$ cat src/rtl/fft_pkg.sv
// Shared definitions for the memory-based FFT datapath: default widths and
// the read-side tag that travels with each butterfly to its write-back.
package fft_pkg;

    localparam int DATA_W  = 32;
    localparam int ADDR_W  = 9;
    localparam int NSTAGE  = 10;
    localparam int FIFO_AW = 3;

    typedef struct packed {
        logic              swap;
        logic [ADDR_W-1:0] addr_A;
        logic [ADDR_W-1:0] addr_B;
    } wr_tag_t;

    function automatic int tag_width(input int addr_w);
        return 1 + 2 * addr_w;
    endfunction

    function automatic int sidx_width(input int nstage);
        return (nstage > 1) ? $clog2(nstage) : 1;
    endfunction

endpackage

$ cat src/rtl/fft_wr_bank_if.sv
// Tag capture, butterfly result and bank write-port bundle of the FFT
// write-back stage. The master drives tags and results; the slave is the stage.
interface fft_wr_bank_if
    import fft_pkg::*;
#(
    parameter int DATA_W = fft_pkg::DATA_W,
    parameter int ADDR_W = fft_pkg::ADDR_W,
    parameter int NSTAGE = fft_pkg::NSTAGE
);
    localparam int SIDX_W = sidx_width(NSTAGE);

    logic              tag_push;
    logic              tag_swap;
    logic [ADDR_W-1:0] tag_addr_A;
    logic [ADDR_W-1:0] tag_addr_B;
    logic              tag_ready;

    logic              in_valid;
    logic [DATA_W-1:0] in_A;
    logic [DATA_W-1:0] in_B;

    logic              we_BANK0;
    logic [ADDR_W-1:0] addr_wr_BANK0;
    logic [DATA_W-1:0] data_wr_BANK0;
    logic              we_BANK1;
    logic [ADDR_W-1:0] addr_wr_BANK1;
    logic [DATA_W-1:0] data_wr_BANK1;

    logic [SIDX_W-1:0] stage_idx;
    logic              stage_done;
    logic              fft_done;
    logic [1:0]        err;

    modport master (
        output tag_push, tag_swap, tag_addr_A, tag_addr_B,
        output in_valid, in_A, in_B,
        input  tag_ready,
        input  we_BANK0, addr_wr_BANK0, data_wr_BANK0,
        input  we_BANK1, addr_wr_BANK1, data_wr_BANK1,
        input  stage_idx, stage_done, fft_done, err
    );

    modport slave (
        input  tag_push, tag_swap, tag_addr_A, tag_addr_B,
        input  in_valid, in_A, in_B,
        output tag_ready,
        output we_BANK0, addr_wr_BANK0, data_wr_BANK0,
        output we_BANK1, addr_wr_BANK1, data_wr_BANK1,
        output stage_idx, stage_done, fft_done, err
    );

endinterface

$ cat src/rtl/fft_tag_fifo.sv
// Synchronous first-word-fall-through FIFO with full/empty and occupancy.
// Overflowing pushes and underflowing pops are ignored; no bypass paths.
module fft_tag_fifo #(
    parameter int W  = 19,
    parameter int AW = 3
) (
    input  logic          clk,
    input  logic          rstn,
    input  logic          push_i,
    input  logic [W-1:0]  din_i,
    input  logic          pop_i,
    output logic [W-1:0]  dout_o,
    output logic          full_o,
    output logic          empty_o,
    output logic [AW:0]   count_o
);
    localparam int DEPTH = 1 << AW;

    logic [W-1:0]  mem_q [DEPTH];
    logic [AW-1:0] wr_ptr_q, wr_ptr_d;
    logic [AW-1:0] rd_ptr_q, rd_ptr_d;
    logic [AW:0]   count_q,  count_d;
    logic          push_ok, pop_ok;

    assign full_o  = (count_q == (AW+1)'(DEPTH));
    assign empty_o = (count_q == '0);
    assign count_o = count_q;
    assign dout_o  = mem_q[rd_ptr_q];

    // Full and empty are judged on the registered occupancy only, so a push
    // into a full FIFO is dropped even if a pop happens in the same cycle.
    assign push_ok = push_i & ~full_o;
    assign pop_ok  = pop_i  & ~empty_o;

    // NOTE: every variable written here gets a default first; a path that
    // leaves one unassigned would infer a latch.
    always_comb begin
        wr_ptr_d = wr_ptr_q;
        rd_ptr_d = rd_ptr_q;
        count_d  = count_q;
        if (push_ok) wr_ptr_d = wr_ptr_q + AW'(1);
        if (pop_ok)  rd_ptr_d = rd_ptr_q + AW'(1);
        unique case ({push_ok, pop_ok})
            2'b10:   count_d = count_q + (AW+1)'(1);
            2'b01:   count_d = count_q - (AW+1)'(1);
            default: count_d = count_q;
        endcase
    end

    // NOTE: sequential state is assigned with <= so every register samples
    // its inputs from before the edge, independent of statement order.
    always_ff @(posedge clk) begin
        if (!rstn) begin
            wr_ptr_q <= '0;
            rd_ptr_q <= '0;
            count_q  <= '0;
        end else begin
            wr_ptr_q <= wr_ptr_d;
            rd_ptr_q <= rd_ptr_d;
            count_q  <= count_d;
        end
    end

    // NOTE: the storage array has no reset; emptiness is tracked by the
    // pointers and count, so stale entries are never observed.
    always_ff @(posedge clk) begin
        if (push_ok) mem_q[wr_ptr_q] <= din_i;
    end

endmodule

$ cat src/rtl/fft_wr_bank.sv
// FFT write-back stage: queues read-side tags across the butterfly latency,
// steers results to the two bank write ports and tracks stage progress.
module fft_wr_bank
    import fft_pkg::*;
#(
    parameter int DATA_W  = fft_pkg::DATA_W,
    parameter int ADDR_W  = fft_pkg::ADDR_W,
    parameter int NSTAGE  = fft_pkg::NSTAGE,
    parameter int FIFO_AW = fft_pkg::FIFO_AW
) (
    input  logic          clk,
    input  logic          rstn,
    fft_wr_bank_if.slave  bus
);
    localparam int SIDX_W = sidx_width(NSTAGE);
    localparam int TAG_W  = tag_width(ADDR_W);
    localparam int DEPTH  = 1 << FIFO_AW;

    // Same layout as fft_pkg::wr_tag_t, sized by this instance's ADDR_W.
    typedef struct packed {
        logic              swap;
        logic [ADDR_W-1:0] addr_A;
        logic [ADDR_W-1:0] addr_B;
    } tag_t;

    tag_t             push_tag, head_tag;
    logic [TAG_W-1:0] head_bits;
    logic             fifo_full, fifo_empty;
    logic [FIFO_AW:0] fifo_count;
    logic             pop_ok, push_err, pop_err, last_bfly, last_stage;

    logic              we_q,         we_d;
    logic [ADDR_W-1:0] addr0_q,      addr0_d;
    logic [DATA_W-1:0] data0_q,      data0_d;
    logic [ADDR_W-1:0] addr1_q,      addr1_d;
    logic [DATA_W-1:0] data1_q,      data1_d;
    logic [ADDR_W-1:0] bfly_cnt_q,   bfly_cnt_d;
    logic [SIDX_W-1:0] stage_idx_q,  stage_idx_d;
    logic              stage_done_q, stage_done_d;
    logic              fft_done_q,   fft_done_d;
    logic [1:0]        err_q,        err_d;

    assign push_tag = '{swap: bus.tag_swap, addr_A: bus.tag_addr_A, addr_B: bus.tag_addr_B};
    assign head_tag = tag_t'(head_bits);

    fft_tag_fifo #(
        .W  (TAG_W),
        .AW (FIFO_AW)
    ) u_tag_fifo (
        .clk     (clk),
        .rstn    (rstn),
        .push_i  (bus.tag_push),
        .din_i   (push_tag),
        .pop_i   (bus.in_valid),
        .dout_o  (head_bits),
        .full_o  (fifo_full),
        .empty_o (fifo_empty),
        .count_o (fifo_count)
    );

    assign pop_ok     = bus.in_valid & ~fifo_empty;
    assign push_err   = bus.tag_push & fifo_full;
    assign pop_err    = bus.in_valid & fifo_empty;
    assign last_bfly  = (bfly_cnt_q == '1);
    assign last_stage = (stage_idx_q == SIDX_W'(NSTAGE - 1));

    always_comb begin
        we_d         = 1'b0;
        addr0_d      = addr0_q;
        data0_d      = data0_q;
        addr1_d      = addr1_q;
        data1_d      = data1_q;
        bfly_cnt_d   = bfly_cnt_q;
        stage_idx_d  = stage_idx_q;
        stage_done_d = 1'b0;
        fft_done_d   = 1'b0;
        err_d        = err_q | {pop_err, push_err};

        if (pop_ok) begin
            we_d = 1'b1;
            // swap=1 sends the upper operand to bank 0, otherwise to bank 1.
            if (head_tag.swap) begin
                addr0_d = head_tag.addr_A;  data0_d = bus.in_A;
                addr1_d = head_tag.addr_B;  data1_d = bus.in_B;
            end else begin
                addr1_d = head_tag.addr_A;  data1_d = bus.in_A;
                addr0_d = head_tag.addr_B;  data0_d = bus.in_B;
            end
            bfly_cnt_d = bfly_cnt_q + ADDR_W'(1);
            if (last_bfly) begin
                stage_done_d = 1'b1;
                if (last_stage) begin
                    stage_idx_d = '0;
                    fft_done_d  = 1'b1;
                end else begin
                    stage_idx_d = stage_idx_q + SIDX_W'(1);
                end
            end
        end
    end

    always_ff @(posedge clk) begin
        if (!rstn) begin
            we_q         <= 1'b0;
            addr0_q      <= '0;
            data0_q      <= '0;
            addr1_q      <= '0;
            data1_q      <= '0;
            bfly_cnt_q   <= '0;
            stage_idx_q  <= '0;
            stage_done_q <= 1'b0;
            fft_done_q   <= 1'b0;
            err_q        <= '0;
        end else begin
            we_q         <= we_d;
            addr0_q      <= addr0_d;
            data0_q      <= data0_d;
            addr1_q      <= addr1_d;
            data1_q      <= data1_d;
            bfly_cnt_q   <= bfly_cnt_d;
            stage_idx_q  <= stage_idx_d;
            stage_done_q <= stage_done_d;
            fft_done_q   <= fft_done_d;
            err_q        <= err_d;
        end
    end

    assign bus.tag_ready     = (fifo_count != (FIFO_AW+1)'(DEPTH));
    assign bus.we_BANK0      = we_q;
    assign bus.addr_wr_BANK0 = addr0_q;
    assign bus.data_wr_BANK0 = data0_q;
    assign bus.we_BANK1      = we_q;
    assign bus.addr_wr_BANK1 = addr1_q;
    assign bus.data_wr_BANK1 = data1_q;
    assign bus.stage_idx     = stage_idx_q;
    assign bus.stage_done    = stage_done_q;
    assign bus.fft_done      = fft_done_q;
    assign bus.err           = err_q;

endmodule

$ cat src/flat_wrapper.sv
// flat-port wrapper written by rule: the top's interface ports become plain ports
module fft_wr_bank_flat import fft_pkg::*;
#(
    parameter int DATA_W  = fft_pkg::DATA_W,
    parameter int ADDR_W  = fft_pkg::ADDR_W,
    parameter int NSTAGE  = fft_pkg::NSTAGE,
    parameter int FIFO_AW = fft_pkg::FIFO_AW
)
  (clk, rstn, bus_tag_push, bus_tag_swap, bus_tag_addr_A, bus_tag_addr_B, bus_in_valid, bus_in_A, bus_in_B, bus_tag_ready, bus_we_BANK0, bus_addr_wr_BANK0, bus_data_wr_BANK0, bus_we_BANK1, bus_addr_wr_BANK1, bus_data_wr_BANK1, bus_stage_idx, bus_stage_done, bus_fft_done, bus_err);
  fft_wr_bank_if #(.DATA_W(DATA_W), .ADDR_W(ADDR_W), .NSTAGE(NSTAGE)) bus_i ();
  input  logic clk;
  input  logic rstn;
  input wire logic [$bits(bus_i.tag_push)-1:0] bus_tag_push;
  input wire logic [$bits(bus_i.tag_swap)-1:0] bus_tag_swap;
  input wire logic [$bits(bus_i.tag_addr_A)-1:0] bus_tag_addr_A;
  input wire logic [$bits(bus_i.tag_addr_B)-1:0] bus_tag_addr_B;
  input wire logic [$bits(bus_i.in_valid)-1:0] bus_in_valid;
  input wire logic [$bits(bus_i.in_A)-1:0] bus_in_A;
  input wire logic [$bits(bus_i.in_B)-1:0] bus_in_B;
  output wire logic [$bits(bus_i.tag_ready)-1:0] bus_tag_ready;
  output wire logic [$bits(bus_i.we_BANK0)-1:0] bus_we_BANK0;
  output wire logic [$bits(bus_i.addr_wr_BANK0)-1:0] bus_addr_wr_BANK0;
  output wire logic [$bits(bus_i.data_wr_BANK0)-1:0] bus_data_wr_BANK0;
  output wire logic [$bits(bus_i.we_BANK1)-1:0] bus_we_BANK1;
  output wire logic [$bits(bus_i.addr_wr_BANK1)-1:0] bus_addr_wr_BANK1;
  output wire logic [$bits(bus_i.data_wr_BANK1)-1:0] bus_data_wr_BANK1;
  output wire logic [$bits(bus_i.stage_idx)-1:0] bus_stage_idx;
  output wire logic [$bits(bus_i.stage_done)-1:0] bus_stage_done;
  output wire logic [$bits(bus_i.fft_done)-1:0] bus_fft_done;
  output wire logic [$bits(bus_i.err)-1:0] bus_err;
  assign bus_i.tag_push = bus_tag_push;
  assign bus_i.tag_swap = bus_tag_swap;
  assign bus_i.tag_addr_A = bus_tag_addr_A;
  assign bus_i.tag_addr_B = bus_tag_addr_B;
  assign bus_i.in_valid = bus_in_valid;
  assign bus_i.in_A = bus_in_A;
  assign bus_i.in_B = bus_in_B;
  assign bus_tag_ready = bus_i.tag_ready;
  assign bus_we_BANK0 = bus_i.we_BANK0;
  assign bus_addr_wr_BANK0 = bus_i.addr_wr_BANK0;
  assign bus_data_wr_BANK0 = bus_i.data_wr_BANK0;
  assign bus_we_BANK1 = bus_i.we_BANK1;
  assign bus_addr_wr_BANK1 = bus_i.addr_wr_BANK1;
  assign bus_data_wr_BANK1 = bus_i.data_wr_BANK1;
  assign bus_stage_idx = bus_i.stage_idx;
  assign bus_stage_done = bus_i.stage_done;
  assign bus_fft_done = bus_i.fft_done;
  assign bus_err = bus_i.err;
  fft_wr_bank #(.DATA_W(DATA_W), .ADDR_W(ADDR_W), .NSTAGE(NSTAGE), .FIFO_AW(FIFO_AW)) u_core (.clk(clk), .rstn(rstn), .bus(bus_i));
endmodule
$ cat config.mk
export PLATFORM = asap7
export DESIGN_NAME = fft_wr_bank_flat
export DESIGN_NICKNAME = d
export VERILOG_FILES = /design/src/rtl/fft_pkg.sv /design/src/rtl/fft_wr_bank_if.sv /design/src/rtl/fft_tag_fifo.sv /design/src/rtl/fft_wr_bank.sv /design/src/flat_wrapper.sv
export SDC_FILE = /design/constraint.sdc
export NUM_CORES = 1
export LEC_CHECK = 0
export BUFFER_PORTS_ARGS = -buffer_cell BUFx2_ASAP7_75t_R
export CAP_MARGIN = 20
export CORE_UTILIZATION = 35
export CORNER = BC
export CTS_CLUSTER_SIZE = 20
export DETAILED_ROUTE_END_ITERATION = 12
export GPL_TIMING_DRIVEN = 0
export HOLD_SLACK_MARGIN = 8.0
export PLACE_DENSITY = 0.64
export REMOVE_ABC_BUFFERS = 1
export SLEW_MARGIN = 20
export SYNTH_ARGS = -nofsm -noshare
export SYNTH_HDL_FRONTEND = slang
export SYNTH_HIERARCHICAL = 1
export SYNTH_MINIMUM_KEEP_SIZE = 0
export SYNTH_SLANG_ARGS = --single-unit
$ cat constraint.sdc
# times in ps, capacitances in fF
create_clock -name clk -period 300 [get_ports clk]
set_clock_uncertainty 10 [all_clocks]
set_input_delay 30 -clock clk [delete_from_list [all_inputs] [get_ports clk]]
set_output_delay 30 -clock clk [all_outputs]
set_load 5 [all_outputs]
# Yosys cells after proc, flatten, opt, wreduce, memory -nomap -nowiden
# Memories as Yosys holds them, arrays and structs flattened. A register that Yosys moved wholly into a read port is not among the register bits.
# Cells that the tools add are included.
# classes
add_sub_neg	6
n_bitwise	7
multipliers	0
n_shift	0
n_mux	13
n_eq_ne	6
n_div	0
n_reduce_logical	5
n_lt_le_gt_ge	0
# op_table
op	n
$mux W32	2
$mux W9	2
$add A9 B1 Y9 const B	1
$eq A9 B9 Y1 const B	1
$add A4 B1 Y4 const B	2
$eq A4 B4 Y1 const B	2
$pmux W4 S2	1
$add A3 B1 Y3 const B	2
$mux W3	2
$mux W1	5
$and A1 B1 Y1	4
$logic_not A4 Y1	1
$mux W4	1
$ne A4 B4 Y1 const B	1
$reduce_and A2 Y1	2
$sub A4 B1 Y4 const B	1
$reduce_and A3 Y1	1
$eq A2 B1 Y1 const B	1
$eq A2 B2 Y1 const B	1
$not A1 Y1	2
$or A2 B2 Y2	1
$reduce_bool A2 Y1	1
# word_totals
word_cells	51
rom_bits	0
out_inout_bits	93
mem_count	1
input_bits	87
ramBits	152
latch_bits	0
register_bits	110
# mem_list
name	words	word_bits	rd	rd_ports_with_merged_regs	wr	line_no	text
u_core.u_tag_fifo.mem_q	8	19	1	1	1	fft_tag_fifo.sv:19	logic [W-1:0] mem_q [DEPTH];

# Longest topological paths before layout
# Gate-level depths: netlist (run 1).
# logic_depth
word_depth	5
mapped_depth	11
ltp_nobuf	8

# Modules after synthesis
# Netlist (run 1), hierarchy kept.
# by_module_without_submodules
module	cells_each	area_each_um2	n_inst	seq_area_each_um2
fft_tag_fifo	880	116.713	1	48.114
fft_wr_bank	633	74.008	1	29.160

# Least setup slack after synthesis (run 1)
# OpenSTA, ideal clock, no wires.
# synth_path
kind	flip-flop to flip-flop
startpoint	register (tool-made name)
endpoint	register u_core.addr0_q[0] (netlist: u_core/bus.addr_wr_BANK0[0])
period_less_slack_ps	273.5
setup_ps	10.1
stages_incl_launch_ff	12
path_buffers	5
t_arrival_ps	253.5
required_ps	279.9
setup_slack_ps	26.5
path_cell_list	DFFHQNx1 BUFx2 BUFx2 BUFx2 OA211x2 OR3x1 OA21x2 BUFx2 BUFx2 AND2x2 AO21x1 OA211x2
# synth_rtl
element	line_no	text
to (signal assigned)	fft_wr_bank.sv:116	addr0_q <= addr0_d;
to (decl)	fft_wr_bank.sv:33	logic [ADDR_W-1:0] addr0_q, addr0_d;

==> flow_summary.ini, run 1 <==
[outcome]
status = finished with violations
violations = negative setup slack

[clock_tree]
cts_tree = done
clk_pin_slew_ps = 15
cts_inserted_buffers = 17
root_buffer = BUFx8
clkLatencyLatePin_ps = 67
clk_path_buf_depth = 3
cts_sinks = 265
htree_levels = 1

[drt]
drc = 0
drtAntennaViolNets = 0
num_vias = 14900
drt_iter0_drc = 330
wl_um = 4700
viasPerCell = 7.33
dr.pass1.iters = 4
wl_per_cell_um = 2.32

[worst_setup_path]
crit_path_start_kind = register
path_class = register to register
required_ps = 348
worstPathArrival_ps = 348
critPathCaptureType = register
cp_max_fo = 46

[sta]
slew_headroom = 0.433
fin_ws_ps = -0.236
worstMarginPinSlew_ps = 182
hold_viol = 0
rsz0062_at_grt = yes
fmax_ghz = 3.33
min_period_over_period = 1.00
drv_slew = 0
layout_min_cycle_time_ps = 300
timing.hold.ws_ps = 10.1
setup_viol_count_final = 2

[layout]
layout-drive-gt1-share = 0.445
area_growth_pct = 20.9
final_nets = 1937
diodes = 0
instances_no_fill = 2027

[global_routing]
track_usage = 0.0836
grt_pass1_vias = 13300
grt_first_pass_wirelength_um = 7040
grt_max_degree = 48
grt-ovfl-total = 0

[yosys]
synthCells = 1513
ys.flop_type = DFFHQNx1
synth_cell_type_count = 36
async_flop_share = 0
avgSynthCellArea_um2 = 0.126
synth_area_um2 = 191
ys_seq_elements = 265
ys_warn_count = 34
synth_seq_area_share = 0.405

[die]
initial_core_util = 0.353
rows = 86
dieArea_um2 = 642
die_y_um = 25.3
die_x_um = 25.3
io_pins = 180
core_um2 = 540

[placement]
gp_congestion = 0.558
post-place-ws_ps = -220
port_buffers = 179
placed_cells_incl_taps = 1756
dp_hpwl_um = 2800

[pwr]
power.density_nw_per_um2 = 24800
ir_drop_mv = 6.63
power_w = 0.00571
p_leak_nw = 149

[worst_hold_path]
worst_hold_startpoint = bus_in_A[18]
hp-class = input pin to register

[job]
cap_violations = 0
==> sequential cells by signal (all words and copies together), names as in the netlist, named ones only <==
signal / flops
u_core/u_tag_fifo/count_o: 4
u_core/u_tag_fifo/rd_ptr_q: 3
u_core/bus.fft_done: 1
u_core/bfly_cnt_q: 9
u_core/bus.addr_wr_BANK0: 9
u_core/bus.addr_wr_BANK1: 9
u_core/u_tag_fifo/mem_q: 152
u_core/bus.stage_done: 1
u_core/bus.we_BANK0: 1
u_core/bus.data_wr_BANK0: 32
u_core/bus.stage_idx: 4
u_core/bus.err: 2
u_core/bus.data_wr_BANK1: 32
u_core/u_tag_fifo/wr_ptr_q: 3
==> per-layer routing <==
metal  up-vias  track usage  wire (um)
M1        5831            -          -
M2        8116        0.204       1920
M3         819        0.171       2230
M4          84       0.0202        453
M5           0       0.0102         83
M6           0            0          0
M7           -            0          0
==> worst max-delay path: stages (launching register included) <==
cell	delay, ps
DFFHQNx3	53
BUFx16f	22
OA211x2	40
OR3x2	31
OA21x2	22
INVx5	9
BUFx16f	20
BUFx12f	19
AO21x1	13
OA211x2	19
==> Yosys cell counts, types with 4 or more instances <==
master | instances | area [um^2]
AND2x2 | 101 | 8.84
AND2x4 | 7 | 1.02
AND3x1 | 31 | 2.71
AO21x1 | 320 | 28.0
AO21x2 | 20 | 2.04
AOI21x1 | 134 | 15.6
BUFx12f | 7 | 1.84
BUFx2 | 103 | 7.51
BUFx3 | 17 | 1.49
BUFx6f | 4 | 0.583
DFFHQNx1 | 265 | 77.3
INVx1 | 164 | 7.17
NAND2x1 | 65 | 5.69
NOR2x1 | 6 | 0.525
OA211x2 | 146 | 17.0
OA21x2 | 25 | 2.55
OAI21x1 | 27 | 3.15
OR2x2 | 22 | 1.92
OR3x1 | 23 | 2.01
OR4x1 | 4 | 0.408
XOR2x2 | 5 | 0.802
==> layout by cell type, fill, tap and decap left out, types with 5 or more instances in the layout <==
| cell | Yosys | final |
|---|---|---|
| AND2x2 | 101 | 101 |
| AND2x4 | 7 | 7 |
| AND3x1 | 31 | 31 |
| AO21x1 | 320 | 319 |
| AO21x2 | 20 | 21 |
| AOI21x1 | 134 | 134 |
| BUFx12f | 7 | 6 |
| BUFx16f | 0 | 34 |
| BUFx2 | 103 | 402 |
| BUFx3 | 17 | 15 |
| BUFx6f | 4 | 5 |
| DFFHQNx1 | 265 | 258 |
| DFFHQNx2 | 0 | 5 |
| INVx1 | 164 | 159 |
| NAND2x1 | 65 | 64 |
| OA211x2 | 146 | 146 |
| OA21x2 | 25 | 29 |
| OAI21x1 | 27 | 27 |
| OR2x2 | 22 | 22 |
| OR3x1 | 23 | 22 |
| XOR2x2 | 5 | 5 |
==> per-stage QoR <==
step	utilization	setup TNS [ps]	area [um^2]
6_report	0.427	-0.358	231
5_1_grt	0.427	-69.3	231
4_1_cts	0.422	0	228
3_5_place_dp	0.380	-16424	205
3_3_place_gp	0.365	-65140	197
2_1_floorplan	-	-37324	179
==> final timing paths <==
kind	end	slack (ps)	depth (start not counted)
setup / recovery	u_core/bus.data_wr_BANK0[0]$_SDFFE_PN0P_	-0.2	9
hold / removal	u_core/bus.data_wr_BANK0[18]$_SDFFE_PN0P_	10	5
setup reg to reg	u_core/bus.data_wr_BANK0[0]$_SDFFE_PN0P_	-0.2	9
hold reg to reg	u_core/u_tag_fifo/mem_q[1][7]$_DFFE_PP_	35	2
==> power by group <==
part / leakage [nW] / switching [W] / internal [W] / total [W]
clock: 5.58 / 0.000487 / 0.000505 / 0.000993
sequential: 40.3 / 0.000189 / 0.00188 / 0.00207
combinational: 103 / 0.00125 / 0.00140 / 0.00265
total: 149 / 0.00193 / 0.00379 / 0.00571
==> kinds of logic (layout without fill, tap and decap cells) <==
logic type                 count (synthesis)  in the layout  share of synthesized area
AOI/OAI and AO/OA                        676            680                      0.362
buffers and inverters                    296            634                     0.0981
and+or+nand+nor                          268            268                      0.128
DFF                                      265            265                      0.405
xor gates and xnor gates                   7              7                    0.00589
adders and majority gates                  1              1                    0.00107
==> final cells by class <==
cell class	instances	area, um^2
tap	172	5.02
inverter	164	7.86
timing repair buffer	444	39.0
fill	2524	310
sequential	265	77.4
clock inverter	3	0.350
multi-input combinational	956	95.4
timing repair inverter	1	0.117
clock buffer	22	5.42
==> repair_timing <==
item / 4_1_cts / 5_1_grt
endpoints found under the hold margin: 227 / 1
gates cloned: 4 / 6
hold buffers: 218 / 1
pin swaps: 1 / 23
gates resized for setup: 23 / 26
setup buffers: 6 / 13
endpoints found under the setup margin: 85 / 85
Note: power is estimated with default switching activity, not from simulation.
==> run 2, diff against run 1 <==
==> constraint.sdc (replaced) <==
# times in ps, capacitances in fF
create_clock -name clk -period 380 [get_ports clk]
set_clock_uncertainty 10 [all_clocks]
set_input_delay 38 -clock clk [delete_from_list [all_inputs] [get_ports clk]]
set_output_delay 38 -clock clk [all_outputs]
set_load 5 [all_outputs]
==> run 2 against run 1 <==
  * The run now ends clean
  * Power decreased by 22%
  * Register-to-register slack improved by 6 ps
  * Hold slack got worse by 1.2 ps
  * Global-route usage about the same
  * Clock power decreased by 21%
  * Utilization decreased by 0.33 points
  * Worst setup slack improved by 6.2 ps
  * Critical path type unchanged
==> flow_summary.ini, run 2 (same netlist as run 1, synthesis figures left out) <==
[pwr]
ir_drop_mv = 5.44
power_frac_seq = 0.366
swShare = 0.337
clkPwrFrac = 0.175
p_sw_w = 0.00151
p_leak_nw = 146
power.density_nw_per_um2 = 19500
power_frac_comb = 0.459
intPower_w = 0.00297

[worst_setup_path]
worstPathArrival_ps = 421
crit_path_start_kind = register
cp_cell_sequence = BUFx16f, INVx4, OA211x2, AO21x1, OA21x2, INVx5, BUFx16f, BUFx16f, AO21x1, BUFx2, OA211x2
cp_max_fo = 46
crit_family = compound AO/OA/AOI/OAI gates
crit_buf_inv = 6
path_common_cell = BUFx16f
path_class = register to register
required_ps = 427
slowest_delay_ps = 51
critPathSlowestCell = DFFHQNx3
critPathCaptureType = register

[layout]
top_register = u_core/u_tag_fifo/mem_q
layout.area.seq_um2 = 77.3
final_area_um2 = 229
area_growth_pct = 20.0
final_common_cell = BUFx2
final_cell_mix = BUFx2 (417), AO21x1 (320), DFFHQNx1 (262), INVx1 (159), OA211x2 (146)
largest_reg_flops = 152
multi_input_area_um2 = 95.2
final_nets = 1932
fillers = 2551
diodes = 0
layout-drive-gt1-share = 0.440
finish.utilization = 0.423

[global_routing]
grt_first_pass_wirelength_um = 7060
grt_max_degree = 48
track_usage = 0.0838
grt_pass1_vias = 13300
grt-ovfl-total = 0

[placement]
dp_hpwl_um = 2800
port_buffers = 179
gp_congestion = 0.558
dpl_cell_area_um2 = 205

[sta]
drv_slew = 0
hold_viol = 0
setup_viol_count_final = 0
fmax_ghz = 2.67
rsz0062_at_grt = no
worstMarginPinSlew_ps = 181
layout_min_cycle_time_ps = 374
slew_headroom = 0.436
min_period_over_period = 0.984
timing.hold.ws_ps = 8.95
tns_ps = 0

[drt]
wl_um = 4630
drt_iter0_drc = 367
num_vias = 14800
dr.pass1.iters = 4
viasPerCell = 7.34
drc = 0
drtAntennaViolNets = 0
wl_per_cell_um = 2.29

[die]
die_x_um = 25.3
io_pins = 180
rows = 86
die_y_um = 25.3
dieArea_um2 = 642
initial_core_util = 0.353
core_um2 = 540

[clock_tree]
cts_tree = done
cts_sinks = 265
clk_pin_slew_ps = 14
clk_path_buf_depth = 3
htree_levels = 1
cts_inserted_buffers = 17
clkLatencyLatePin_ps = 66
root_buffer = BUFx8

[worst_hold_path]
hp-class = input pin to register

[job]
cap_violations = 0

[outcome]
status = complete, no violations
==> run 2: cell types whose count changed in the layout (fill, tap and decap cells not counted), moves of 2 or more <==
| cell | before | now |
|---|---|---|
| DFFHQNx2 | 5 | 2 |
| BUFx6f | 5 | 1 |
| DFFHQNx1 | 258 | 262 |
| BUFx16f | 34 | 36 |
| BUFx2 | 402 | 417 |
| BUFx3 | 15 | 3 |
| BUFx12f | 6 | 2 |
| INVx2 | 0 | 2 |
==> run 2: path summary, 6_finish.rpt <==
check                                                             start                                         to  slack (ps)  depth (start not counted)
worst max-delay path                                           register   u_core/bus.data_wr_BANK1[7]$_SDFFE_PN0P_           6                         11
worst min-delay path                                       bus_in_B[13]  u_core/bus.data_wr_BANK0[13]$_SDFFE_PN0P_           9                          4
worst max register to register                                 register   u_core/bus.data_wr_BANK1[7]$_SDFFE_PN0P_           6                         11
worst min register to register  u_core/u_tag_fifo/mem_q[1][5]$_DFFE_PP_    u_core/u_tag_fifo/mem_q[1][5]$_DFFE_PP_          35                          2
==> run 2: per-layer routing <==
layer,up-vias,part of all wire,global-route usage,wire (um)
M2,8077,0.42,0.204,1920
M7,-,0,0,0
M5,0,0.017,0.0102,79
M1,5819,-,-,-
M4,84,0.093,0.0188,432
M3,869,0.47,0.172,2190
M6,0,0,0,0
==> run 2: power by group through the flow <==
stage / combinational, W / clock, W / sequential, W
floorplan: 0.00152 / 0 / 0.00170
global placement: 0.00185 / 0 / 0.00172
detailed placement: 0.00190 / 0 / 0.00168
CTS: 0.00204 / 0.000792 / 0.00164
global route: 0.00213 / 0.000821 / 0.00165
finish: 0.00205 / 0.000784 / 0.00164
==> run 2: timing repair <==
| action | in CTS | in global routing |
|---|---|---|
| setup buffers | 3 | 1 |
| gates cloned | 3 | 0 |
| endpoints found under the hold margin | 224 | 6 |
| hold buffers | 232 | 2 |
| gates resized for setup | 6 | 3 |
| endpoints found under the setup margin | 82 | 41 |
==> run 2: per-stage QoR <==
step                setup slack, ps  total power [W]  instances
floorplan                      -349          0.00322       1381
global placement               -588          0.00357       1732
detailed placement             -140          0.00359       1756
CTS                            3.63          0.00447       2019
global route                   13.2          0.00460       2022
finish                         5.99          0.00447       2022
==> run 2: tightest hold or removal path, delay by kind of cell <==
family | cells | cell delay [ps]
compound gates | 2 | 37
buf+inv | 2 | 23
==> run 2: final cells by class <==
| class | count | area share |
|---|---|---|
| timing repair buffer | 441 | 0.167 |
| tap | 172 | 0.0219 |
| multi-input combinational | 955 | 0.416 |
| inverter | 164 | 0.0321 |
| clock buffer | 22 | 0.0237 |
| sequential | 265 | 0.338 |
| clock inverter | 3 | 0.00153 |
